**src/rtl/writeback_arbiter.sv**
```systemverilog
// writeback_arbiter: selects one of the ALU, LSU or MDU results each cycle
// and drives it as a registered register-file write.
// ALU has fixed top priority. LSU and MDU share a round-robin slot behind it.
// A starvation counter raises stall_o when a secondary source waits too long.
// Optional feature macro: WB_SCOREBOARD_EN enables the busy_o pending-write
// scoreboard. When the macro is undefined, busy_o is tied to zero.
module writeback_arbiter #(
   parameter int unsigned STARVE_LIMIT = 4
) (
   input  logic        clk_i,
   input  logic        rst_ni,
   input  logic        alu_valid_i,
   input  logic [4:0]  alu_rd_i,
   input  logic [31:0] alu_data_i,
   input  logic        lsu_valid_i,
   input  logic [4:0]  lsu_rd_i,
   input  logic [31:0] lsu_data_i,
   output logic        lsu_ready_o,
   input  logic        mdu_valid_i,
   input  logic [4:0]  mdu_rd_i,
   input  logic [31:0] mdu_data_i,
   output logic        mdu_ready_o,
   input  logic        issue_valid_i,
   input  logic [4:0]  issue_rd_i,
   output logic [4:0]  rd_label_o,
   output logic        reg_write_en_o,
   output logic [31:0] wr_data_o,
   output logic [31:0] busy_o,
   output logic        stall_o
);

   localparam logic [3:0] LIMIT = 4'(STARVE_LIMIT);

   logic        alu_gnt, lsu_gnt, mdu_gnt, any_gnt;
   logic [4:0]  sel_rd;
   logic [31:0] sel_data;

   // last_lsu_q high means LSU won the previous secondary slot, so MDU is next
   logic        last_lsu_q, last_lsu_d;
   logic [4:0]  rd_label_q, rd_label_d;
   logic [31:0] wr_data_q, wr_data_d;
   logic        we_q, we_d;
   logic [3:0]  cnt_q, cnt_d;
   logic        stall_q, stall_d;

   // Grant decision: ALU first, then round-robin between LSU and MDU; nothing is granted while in reset
   always_comb begin
      alu_gnt = rst_ni & alu_valid_i;
      lsu_gnt = rst_ni & ~alu_valid_i & lsu_valid_i & (~mdu_valid_i | ~last_lsu_q);
      mdu_gnt = rst_ni & ~alu_valid_i & mdu_valid_i & (~lsu_valid_i | last_lsu_q);
      any_gnt = alu_gnt | lsu_gnt | mdu_gnt;
   end

   assign lsu_ready_o = lsu_gnt;
   assign mdu_ready_o = mdu_gnt;

   // Select the winning result and compute next write-port and round-robin state
   always_comb begin
      sel_rd   = '0;
      sel_data = '0;
      if (alu_gnt) begin
         sel_rd   = alu_rd_i;
         sel_data = alu_data_i;
      end else if (lsu_gnt) begin
         sel_rd   = lsu_rd_i;
         sel_data = lsu_data_i;
      end else if (mdu_gnt) begin
         sel_rd   = mdu_rd_i;
         sel_data = mdu_data_i;
      end
      rd_label_d = any_gnt ? sel_rd : rd_label_q;
      wr_data_d  = any_gnt ? sel_data : wr_data_q;
      we_d       = any_gnt && (sel_rd != 5'd0);
      last_lsu_d = last_lsu_q;
      if (lsu_gnt) begin
         last_lsu_d = 1'b1;
      end else if (mdu_gnt) begin
         last_lsu_d = 1'b0;
      end
   end

   // Starvation counter: counts secondary cycles without service, saturating at the limit
   always_comb begin
      cnt_d = 4'd0;
      if (lsu_gnt || mdu_gnt) begin
         cnt_d = 4'd0;
      end else if (lsu_valid_i || mdu_valid_i) begin
         cnt_d = (cnt_q == LIMIT) ? cnt_q : cnt_q + 4'd1;
      end
      stall_d = (cnt_q == LIMIT);
   end

   // Arbiter state and registered write-port outputs
   always_ff @(posedge clk_i or negedge rst_ni) begin
      if (!rst_ni) begin
         last_lsu_q <= 1'b0;
         rd_label_q <= '0;
         wr_data_q  <= '0;
         we_q       <= 1'b0;
         cnt_q      <= '0;
         stall_q    <= 1'b0;
      end else begin
         last_lsu_q <= last_lsu_d;
         rd_label_q <= rd_label_d;
         wr_data_q  <= wr_data_d;
         we_q       <= we_d;
         cnt_q      <= cnt_d;
         stall_q    <= stall_d;
      end
   end

   assign rd_label_o     = rd_label_q;
   assign wr_data_o      = wr_data_q;
   assign reg_write_en_o = we_q;
   assign stall_o        = stall_q;

`ifdef WB_SCOREBOARD_EN
   logic [31:0] busy_q, busy_d;

   // Pending-write scoreboard: clear on grant, then set on issue so a same-cycle set wins
   always_comb begin
      busy_d = busy_q;
      if (any_gnt) begin
         busy_d[sel_rd] = 1'b0;
      end
      if (issue_valid_i && (issue_rd_i != 5'd0)) begin
         busy_d[issue_rd_i] = 1'b1;
      end
   end

   // Scoreboard register
   always_ff @(posedge clk_i or negedge rst_ni) begin
      if (!rst_ni) begin
         busy_q <= '0;
      end else begin
         busy_q <= busy_d;
      end
   end

   assign busy_o = busy_q;
`else
   logic unused_issue;
   assign unused_issue = ^{issue_valid_i, issue_rd_i};
   assign busy_o       = 32'h0;
`endif

endmodule

```
**config.mk**
```make
export PLATFORM = ihp-sg13g2
export DESIGN_NAME = writeback_arbiter
export DESIGN_NICKNAME = d
export VERILOG_FILES = /design/src/rtl/writeback_arbiter.sv
export SDC_FILE = /design/constraint.sdc
export NUM_CORES = 1
export LEC_CHECK = 0
export BUFFER_PORTS_ARGS = -buffer_cell sg13g2_buf_1
export CAP_MARGIN = 25
export CORE_AREA = 25 25 123 126
export DETAILED_ROUTE_END_ITERATION = 8
export DIE_AREA = 0 0 148 151
export GPL_TIMING_DRIVEN = 0
export PLACE_DENSITY = 0.83
export SYNTH_ARGS = -nofsm -noshare
export SYNTH_HDL_FRONTEND = slang
export SYNTH_SLANG_ARGS = --single-unit
```
**constraint.sdc**
```tcl
create_clock -name clk_i -period 2 [get_ports clk_i]
set_input_delay 0.1 -clock clk_i [delete_from_list [all_inputs] [get_ports clk_i]]
set_output_delay 0.1 -clock clk_i [all_outputs]
set_load 0.02 [all_outputs]
```
[Yosys cells after proc, flatten, opt, wreduce, memory -nomap -nowiden]
Cells that the tools add are included.
Cells by class
  reductions and logical operators: 5
  bitwise logic cells: 14
  muxes and demuxes: 11
  add/subtract/negate cells: 1
  eq/ne operators: 2
Operator list (count)
  32-bit two-way mux: 3
  5-bit two-way mux: 3
  4-bit two-way mux: 3
  1-bit AND: 6
  5-bit nonzero test: 1
  4-bit by 1-bit adder with 4-bit output (second input constant): 1
  4-bit by 3-bit equality test with 1-bit output (second input constant): 1
  1-bit NOT: 4
  1-bit bitwise OR: 4
  3-bit != test (second input constant): 1
  1-bit logical OR: 2
  1-bit two-way mux: 2
  2-bit nonzero test: 1
  1-bit logical AND: 1
Storage, ports and cells
  register bits: 44

[Depth between registers and ports, before layout]
Gate-level depths: netlist of run 1.
  depth after elaboration: 9
  mapped depth: 6
  depth with buffers taken out: 5

[Least setup slack after synthesis of run 1]
Ideal clock, no wire load.
  path kind: register to register
  start point: register last_lsu_q
  end point: register we_q, in the netlist reg_write_en_o
  setup slack: 1150 ps
  cell stages (with the launch flop): 6
  arrival time: 712 ps
  clock period less this slack: 850 ps
  path through: dfrbpq_1 > nand2b_1 > and3_2 > buf_8 > a221oi_1 > nand4_1
On the way
  cells in the longest elaborated chain, start to end: 7
  elaborated cells between the ends (all ways): 12
  classes of those cells: mux (3); bitwise (7); reduce/logical (2)
RTL lines
  from (decl): line 39  | logic last_lsu_q, last_lsu_d;
  from (signal assigned): line 103  | last_lsu_q <= last_lsu_d;
  1-bit bitwise OR / 1-bit NOT (equally long branches): line 50, 49
  1-bit AND / 1-bit bitwise OR (equally long branches): line 50, 49
  5-bit two-way mux / 1-bit AND (equally long branches): line 67, 49
  5-bit two-way mux: line 64  | end else if (lsu_gnt) begin
  5-bit two-way mux: line 61  | if (alu_gnt) begin
  5-bit nonzero test: line 73  | we_d = any_gnt && (sel_rd != 5'd0);
  1-bit logical AND *: line 73
  net we_d: line 42  | logic we_q, we_d;
  to (signal assigned): line 106  | we_q <= we_d;
  to (decl): line 42
The timed path passes the listed nets; every way through them passes the cells marked *.
A chain may end at the register's enable or synchronous reset.

[Worst setup path after layout of run 1]
  start point: input port rst_ni
  end point: output port lsu_ready_o
On the way
  cells in the longest elaborated chain, start to end: 3
RTL lines
  from (decl): line 11  | input logic rst_ni,
  1-bit AND (3 in series): line 49  | lsu_gnt = rst_ni & ~alu_valid_i & lsu_valid_i & (~mdu_valid_i | ~last_lsu_q);
  to (decl): line 18  | output logic lsu_ready_o,
Every way passes these cells.

==> out/metrics.csv, run 1 <==
stage;metric;value;unit
setup_path;startpoint_type;input pin;
drt;ant_nets;0;
place;globalplace.congestion;0.5837;
sta;slew_violations;0;
power_and_ir_drop;power.total;2.166;mW
setup_path;crit_type;input pin to output port;
setup_path;arrival;1730;ps
clock_network;cts_resized;0;
setup_path;crit_chain;buf_1 > buf_1 > buf_1 > nor2b_2 > and3_2 > buf_8 > buf_1 > buf_8 > buf_1 > buf_1;
die;dieArea;22350;um^2
drt;routed-wl-metal3;6346;um
die;taps;0;
synthesis;synthTopCellsByArea;dfrbpq_1 51%, a22oi_1 17%, o21ai_1 7.0%, buf_1 6.3%, buf_8 4.4%;
place;pre_cts_slack;44.23;ps
power_and_ir_drop;power.leakage;252.4;nW
setup_path;critPathSlowestCell;buf_1;
die;io_pins;195;
place;io_buffer_count;156;
clock_network;cts_made_buffers;9;
synthesis;yosysWarningCount;1;
global_routing;gr-usage-all-layers;9.006;%
global_routing;grt_max_degree;9;
sta;fin_crit;1829;ps
final_layout;syn_to_final_growth;39.86;%
setup_path;end_kind;output port;
synthesis;ys_seq_elements;44;
power_and_ir_drop;comb_power_share;19.6;%
clock_network;cts_setup_buffers;0;
global_routing;grt_first_pass_wirelength;21300;um
clock_network;cts.sinks;44;
synthesis;synth_flop_cell;dfrbpq_1;
drt;wirelength;14720;um
synthesis;yosysTopAreaCellShare;50.63;%
setup_path;cp_max_fo;8;
clock_network;h-tree-depth;3;
setup_path;cp_common_cell;buf_1;
setup_path;rr_worst_depth;8;
outcome;outcome;finished clean;
place;dp_hpwl;12820;um
worst_hold_path;holdPathStages;3;
clock_network;cts_tree;done;
final_layout;nFillCells;539;
synthesis;synth_cells;268;
drt;wl_metal2;7915;um
clock_network;clk_latency;230;ps
global_routing;grt_pass1_vias;2848;
drt;drc;0;
sta;maxSlewHeadroom;89.70;%
sta;finalCritPeriodShare;91.45;%
drt;wl_per_cell;29.79;um
die;die_w;148;um
sta;drv_fanout;0;
drt;vias;2671;
final_layout;utilization;62.22;%
sta;hold_violations;0;
clock_network;clock_path_buffers;2;
die;core_area;9576;um^2
global_routing;globalRouteOverflowTotal;0;
sta;setup_viol_count_final;0;
synthesis;synth_simple_gate_area_share;6.989;%
sta;rsz0062_at_grt;false;
die;fp-row-count;26;
drt;viasPerCell;5.407;
power_and_ir_drop;switching_share;23.53;%
synthesis;netlist_area;4260;um^2
synthesis;ys_types;24;
sta;tightest_slew;258.3;ps
synthesis;synth.top_cells.by_count;66 x a22oi_1, 44 x dfrbpq_1, 37 x buf_1;
synthesis;avgSynthCellArea;15.90;um^2
drt;drtIter0Drc;175;
power_and_ir_drop;internal_power;1.656;mW
worst_hold_path;hold_class;input pin to flip-flop;
sta;hold_ws;52.74;ps
synthesis;synthMuxAreaShare;0;%
power_and_ir_drop;seq_power_share;62.9;%
power_and_ir_drop;vdd_drop_max;0.006341;V
synthesis;synth.most_common_cell;a22oi_1;
synthesis;synth_comb_area_leader;compound AO/OA/AOI/OAI gates;
synthesis;synthXorXnorAreaFrac;1.023;%
die;die_h;151;um
sta;max_freq;546.7;MHz
final_layout;drive_gt1_share;5.061;%
clock_network;clk_pin_slew;40;ps
synthesis;yosysTopAreaCell;dfrbpq_1;
power_and_ir_drop;p_switching;0.5097;mW
die;initial_core_util;44.49;%
clock_network;cts-root-buf;buf_4;
sta;finalClockSkew;2.648;ps
power_and_ir_drop;p_per_area;363.6;nW/um^2
synthesis;synth-compound-area-share;25.17;%
clock_network;postCtsHoldBufs;0;
drt;firstDrtPassIters;4;
power_and_ir_drop;p_clk_share;17.4;%
setup_path;cp.required;1900;ps
synthesis;ys_seq_area_share;50.63;%
drt;route.metal4.wl;449;um
final_layout;diodes;0;
flow_run;cap_violations;0;
final_layout;fin_nets;614;
global_routing;antenna_found_initial;0;
setup_path;max_stage_delay;230;ps
sta;fin_ws;170.9;ps
[power by group through the flow]
stage	Sequential (mW)	Clock, mW	Combinational [mW]
floorplan	1.44	0	0.174
global placement	1.37	0	0.398
detailed placement	1.38	0	0.423
CTS	1.36	0.378	0.424
global route	1.37	0.420	0.472
finish	1.36	0.378	0.426
[sequential cells by signal, summed over array words and instances, names as in the netlist]
register	flops
rd_label_o	5
reg_write_en_o	1
stall_o	1
cnt_q	4
wr_data_o	32
last_lsu_q	1
[metrics by stage]
stage | TNS (ps) | instance area [um^2] | cells
finish | 0 | 5958 | 494
global route | 0 | 5958 | 494
CTS | 0 | 5958 | 494
detailed placement | 0 | 5806 | 481
global placement | -3236 | 5617 | 455
floorplan | 0 | 4485 | 299
[layout make-up]
| cell class | count | area [um^2] | area share (%) |
|---|---|---|---|
| Multi-Input combinational cell | 140 | 1415 | 23.75 |
| Tie cell | 32 | 232.2 | 3.898 |
| Inverter | 33 | 179.6 | 3.015 |
| Sequential cell | 44 | 2156 | 36.18 |
| Timing Repair Buffer | 182 | 1321 | 22.17 |
| Clock buffer | 9 | 130.6 | 2.192 |
| Clock inverter | 4 | 21.77 | 0.3654 |
| Buffer | 50 | 502.6 | 8.435 |
[routing by layer]
| metal | part of all wire [%] | vias up | track usage, % |
|---|---|---|---|
| Metal5 | 0.027 | - | 0 |
| Metal4 | 3.1 | 2 | 0.08473 |
| Metal3 | 43 | 99 | 13.62 |
| Metal2 | 54 | 1196 | 23.62 |
| Metal1 | - | 1374 | - |
[kinds of logic after synthesis]
group	count (synthesis)
AO/OA/AOI/OAI	103
buffers and inverters	83
flip-flops	44
AND/OR/NAND/NOR	34
XOR/XNOR	3
other	1
[placed cells by master (no fill, tap or decap)]
master / n
buf_4: 9
a22oi_1: 66
nand2b_1: 2
nand2_1: 14
a21o_1: 1
nor4_1: 1
buf_1: 219
or2_1: 1
xor2_1: 1
nand3_1: 3
and2_1: 4
dfrbpq_1: 44
tielo: 32
nor3_1: 1
o21ai_1: 33
xnor2_1: 2
nand4_1: 1
and4_1: 1
buf_8: 8
a221oi_1: 3
inv_1: 37
and3_2: 2
nor2_1: 3
nor2b_2: 1
buf_2: 5
[worst max-delay path, delay by kind of cell]
kind,cells,cell delay [ps]
buf+inv,8,1260
simple gates,2,370
[path summary, 6_finish.rpt]
check | from | end | slack, ps
worst max-delay path | rst_ni | lsu_ready_o | 170
worst min-delay path | mdu_rd_i[4] | rd_label_o[4] | 50
worst max register to register | last_lsu_q | wr_data_o[16] | 600
worst min register to register | cnt_q[3] | stall_o | 290
max in group asynchronous | rst_ni | wr_data_o[31] | 1440
min in group asynchronous | rst_ni | stall_o | 230
No activity file was read; power rests on OpenSTA's default activity.
==> run 2, diff against run 1 <==
Settings changed: CORE_AREA 25 25 123 126 to 18 18 116 119, DIE_AREA 0 0 148 151 to 0 0 134 137, REMOVE_ABC_BUFFERS set to 1.
==> out/metrics.csv, run 2 (same netlist as run 1, synthesis figures left out) <==
stage;metric;value;unit
outcome;outcome;finished clean;
clock_network;cts-root-buf;buf_4;
global_routing;globalRouteOverflowTotal;0;
final_layout;largest_reg_flops;32;
global_routing;grt_max_degree;9;
clock_network;h-tree-depth;3;
die;initial_core_util;44.49;%
clock_network;cts_resized;0;
drt;vias;2513;
final_layout;diodes;0;
final_layout;syn_to_final_growth;29.68;%
setup_path;cp_common_cell;buf_1;
clock_network;cts.sinks;44;
die;core_area;9576;um^2
sta;slew_violations;0;
sta;max_freq;545.5;MHz
sta;finalCritPeriodShare;91.66;%
drt;drc;0;
worst_hold_path;hold_class;input pin to flip-flop;
drt;drtIter0Drc;138;
setup_path;rr_startpoint;last_lsu_q;
clock_network;clk_latency;230;ps
drt;wirelength;13310;um
power_and_ir_drop;vdd_drop_max;0.005234;V
setup_path;end_kind;output port;
final_layout;final_common_cell;buf_1;
drt;wl_per_cell;29.39;um
clock_network;cts_setup_buffers;0;
power_and_ir_drop;p_per_area;386.0;nW/um^2
setup_path;crit_chain;buf_1 > buf_1 > buf_1 > buf_2 > nor2b_2 > and3_2 > buf_1 > buf_2 > buf_1 > buf_1;
final_layout;fin_nets;573;
setup_path;crit_family;buffers and inverters;
die;dieArea;18360;um^2
place;globalplace.congestion;0.5905;
clock_network;clk_pin_slew;50;ps
global_routing;grt_first_pass_wirelength;19710;um
clock_network;cts_made_buffers;9;
final_layout;final_area;5525;um^2
die;die_h;137;um
place;io_buffer_count;156;
sta;setup_viol_count_final;0;
worst_hold_path;hold_start;mdu_rd_i[4];
die;die_w;134;um
flow_run;cap_violations;0;
global_routing;antenna_found_initial;0;
final_layout;most-common-layout-cells;189 x buf_1, 66 x a22oi_1, 44 x dfrbpq_1;
sta;rsz0062_at_grt;false;
setup_path;crit_type;input pin to output port;
sta;finalClockSkew;4.204;ps
die;io_pins;195;
global_routing;gr-usage-all-layers;9.723;%
die;fp-row-count;26;
drt;ant_nets;0;
setup_path;crit_start;rst_ni;
die;taps;0;
setup_path;critPathBufInv;8;
power_and_ir_drop;power.leakage;270.4;nW
setup_path;startpoint_type;input pin;
sta;fin_crit;1833;ps
sta;tightest_slew;231.4;ps
global_routing;grt_pass1_vias;2618;
final_layout;nFillCells;564;
sta;timing.setup.tns;0;ps
place;pre_cts_slack;-101.1;ps
final_layout;drive_gt1_share;3.091;%
sta;fin_ws;166.8;ps
clock_network;clock_path_buffers;2;
sta;maxSlewHeadroom;90.77;%
place;place_area;5369;um^2
clock_network;postCtsHoldBufs;0;
clock_network;cts_tree;done;
setup_path;arrival;1730;ps
drt;viasPerCell;5.547;
drt;firstDrtPassIters;4;
setup_path;critPathSlowestCell;buf_1;
setup_path;cp_max_fo;8;
setup_path;max_stage_delay;230;ps
place;dp_hpwl;11290;um
sta;hold_violations;0;
sta;drv_fanout;0;
setup_path;cp.required;1900;ps
run 2: cell count changes in the layout (fill, tap and decap cells not counted), sizes merged:
cell / change
buf: -41
run 2: worst min-delay path, delay by kind of cell:
family / cells / cell delay [ps]
simple gates: 2 / 110
buf+inv: 1 / 50
run 2: path summary, 6_finish.rpt:
kind	to	slack [ps]	cells after the start
worst max-delay path	lsu_ready_o	170	10
worst min-delay path	rd_label_o[4]	70	3
worst max register to register	reg_write_en_o	570	8
worst min register to register	stall_o	290	1
max in group asynchronous	cnt_q[3]	1330	4
min in group asynchronous	reg_write_en_o	210	2
run 2: stage by stage:
step                      cells  hold slack (ps)  util (%)  total power, mW
final                       453            66.61     57.69            2.132
after global routing        453            52.14     57.69            2.221
after CTS                   453            56.97     57.65            2.136
after detailed placement    440            277.0     56.06            1.769
after global placement      405            270.0     53.41            1.743
after floorplan             249            197.0         -            1.580
run 2: final cells by class:
class	count	area [um^2]	area share, %
flip-flops and latches	44	2156	39.01
multi-input cells	140	1415	25.62
repair buffers	191	1390	25.16
tie cells	32	232.2	4.204
inverters	33	179.6	3.251
clock buffers	9	130.6	2.365
clock inverters	4	21.77	0.3941
run 2: metal layers:
layer   track usage, %  wire length (um)
Metal4               0               323
Metal5               0                 0
Metal2           24.41              6964
Metal3           15.39              6024
run 2: power breakdown:
group	total, mW	internal (mW)	switching (mW)
logic	0.396	0.139	0.257
registers	1.37	1.32	0.0427
clock network	0.371	0.171	0.199
==> run 3, diff against run 2 <==
Settings changed: ABC_AREA set to 1, CORE_AREA 18 18 116 119 to 18 18 118 121, DIE_AREA 0 0 134 137 to 0 0 136 139.
Clock period 2 ns to 2.3 ns, I/O delays scaled along.
==> out/metrics.csv, run 3 <==
stage;metric;value;unit
synthesis;ys_types;22;
final_layout;syn_to_final_growth;27.58;%
setup_path;arrival;2090;ps
die;initial_core_util;44.77;%
global_routing;globalRouteOverflowTotal;0;
final_layout;diodes;0;
drt;firstDrtPassIters;4;
global_routing;grt_pass1_vias;2703;
die;taps;0;
final_layout;fin_nets;628;
clock_network;clk_pin_slew;50;ps
synthesis;synthTopCellsByArea;dfrbpq_1 47%, nand2_1 22%, nand4_1 7.7%, buf_1 5.8%, buf_8 5.2%;
final_layout;most-common-layout-cells;189 x buf_1, 137 x nand2_1, 44 x dfrbpq_1;
setup_path;startpoint_type;input pin;
place;globalplace.congestion;0.5806;
synthesis;synth.most_common_cell;nand2_1;
clock_network;cts.sinks;44;
global_routing;gr-usage-all-layers;9.226;%
sta;setup_viol_count_final;0;
place;place_inst;495;
place;pre_cts_slack;54.55;ps
synthesis;yosysWarningCount;1;
final_layout;largest_reg_flops;32;
place;io_buffer_count;156;
setup_path;critPathSlowestCell;buf_1;
clock_network;clock_path_buffers;2;
clock_network;cts_tree;done;
power_and_ir_drop;switching_share;23.28;%
power_and_ir_drop;comb_power_share;18.4;%
clock_network;clk_latency;220;ps
flow_run;cap_violations;0;
outcome;outcome;finished clean;
synthesis;synth_cells;321;
final_layout;utilization;57.11;%
synthesis;netlist_area;4540;um^2
drt;vias;2588;
drt;wirelength;12810;um
setup_path;crit_type;input pin to flip-flop;
sta;finalCritPeriodShare;87.21;%
global_routing;grt_max_degree;9;
drt;drc;0;
final_layout;drive_gt1_share;5.118;%
sta;tightest_slew;232.3;ps
power_and_ir_drop;p_clk_share;17.2;%
worst_hold_path;hold_class;input pin to flip-flop;
power_and_ir_drop;internal_power;1.440;mW
setup_path;cp.required;2390;ps
global_routing;grt_first_pass_wirelength;19010;um
clock_network;h-tree-depth;3;
die;dieArea;18900;um^2
sta;hold_violations;0;
sta;slew_violations;0;
power_and_ir_drop;p_per_area;324.1;nW/um^2
global_routing;antenna_found_initial;0;
sta;timing.setup.tns;0;ps
setup_path;end_kind;flip-flop;
final_layout;final_common_cell;buf_1;
clock_network;postCtsHoldBufs;0;
synthesis;synth_flop_cell;dfrbpq_1;
sta;maxSlewHeadroom;90.74;%
synthesis;synth.top_cells.by_count;137 x nand2_1, 44 x dfrbpq_1, 36 x buf_1;
die;die_w;136;um
sta;rsz0062_at_grt;false;
sta;finalClockSkew;4.353;ps
clock_network;cts-root-buf;buf_4;
final_layout;final_area;5792;um^2
power_and_ir_drop;p_switching;0.4369;mW
synthesis;yosysTopAreaCellShare;47.48;%
drt;ant_nets;0;
clock_network;cts_made_buffers;9;
clock_network;cts_setup_buffers;0;
power_and_ir_drop;vdd_drop_max;0.002941;V
place;place_area;5639;um^2
sta;drv_fanout;0;
sta;fin_ws;294.1;ps
drt;wl_per_cell;25.22;um
sta;fin_crit;2006;ps
synthesis;ys_seq_area_share;47.48;%
drt;drtIter0Drc;154;
final_layout;nFillCells;593;
final_layout;layout.cells.non_filler;508;
power_and_ir_drop;power.leakage;291.8;nW
clock_network;cts_resized;0;
die;io_pins;195;
sta;max_freq;498.5;MHz
power_and_ir_drop;power.total;1.877;mW
setup_path;crit_chain;buf_1 > buf_1 > buf_1 > buf_1 > nand2_1 > inv_1 > buf_1 > buf_1 > nor2_2 > buf_1 > buf_1 > buf_1 > nand2_1 > nand4_1;
sta;hold_ws;86.29;ps
synthesis;ys_seq_elements;44;
die;core_area;10140;um^2
setup_path;max_stage_delay;240;ps
die;die_h;139;um
place;dp_hpwl;11000;um
synthesis;yosysTopAreaCell;dfrbpq_1;
synthesis;avgSynthCellArea;14.14;um^2
power_and_ir_drop;seq_power_share;64.4;%
setup_path;cp_common_cell;buf_1;
die;fp-row-count;27;
drt;viasPerCell;5.094;
setup_path;cp_max_fo;8;
==> run 3: power groups by stage <==
| stage | combinational, mW | sequential [mW] | clock, mW |
|---|---|---|---|
| finish | 0.346 | 1.21 | 0.323 |
| global route | 0.382 | 1.21 | 0.364 |
| CTS | 0.348 | 1.21 | 0.332 |
| detailed placement | 0.348 | 1.22 | 0 |
| global placement | 0.329 | 1.22 | 0 |
| floorplan | 0.123 | 1.28 | 0 |
==> run 3: path summary, 6_finish.rpt <==
kind / start / end / slack [ps] / cells after the start
worst min-delay path: lsu_data_i[16] / wr_data_o[16] / 90 / 3
max in group asynchronous: rst_ni / wr_data_o[19] / 1660 / 4
worst max register to register: last_lsu_q / wr_data_o[5] / 940 / 7
worst min register to register: cnt_q[0] / cnt_q[0] / 280 / 1
worst max-delay path: rst_ni / wr_data_o[29] / 290 / 14
min in group asynchronous: rst_ni / wr_data_o[29] / 350 / 3
==> run 3: critical path: cells and delay by family <==
family,cells,cell delay [ps]
simple gates,4,330
buf+inv,10,1640
==> run 3: metal layers <==
metal / track usage [%] / vias to the layer above / wire (um)
Metal3: 14.58 / 48 / 5644
Metal4: 0 / 0 / 211
Metal5: 0 / - / 0
Metal1: - / 1371 / -
Metal2: 23.11 / 1169 / 6959
==> run 3: area by class of cell <==
cell class,instances,area [um^2],area share [%]
Clock buffer,9,130.6,2.256
Clock inverter,4,21.77,0.3759
Inverter,14,79.83,1.378
Multi-Input combinational cell,216,1800,31.08
Sequential cell,44,2156,37.22
Tie cell,32,232.2,4.010
Timing Repair Buffer,189,1372,23.68
==> run 3: cell families after synthesis <==
family	share of synthesized area [%]
flops	47.48
buf+inv	12.71
simple gates	37.73
other cells	0.1599
compound gates	1.599
xor+xnor	0.3197
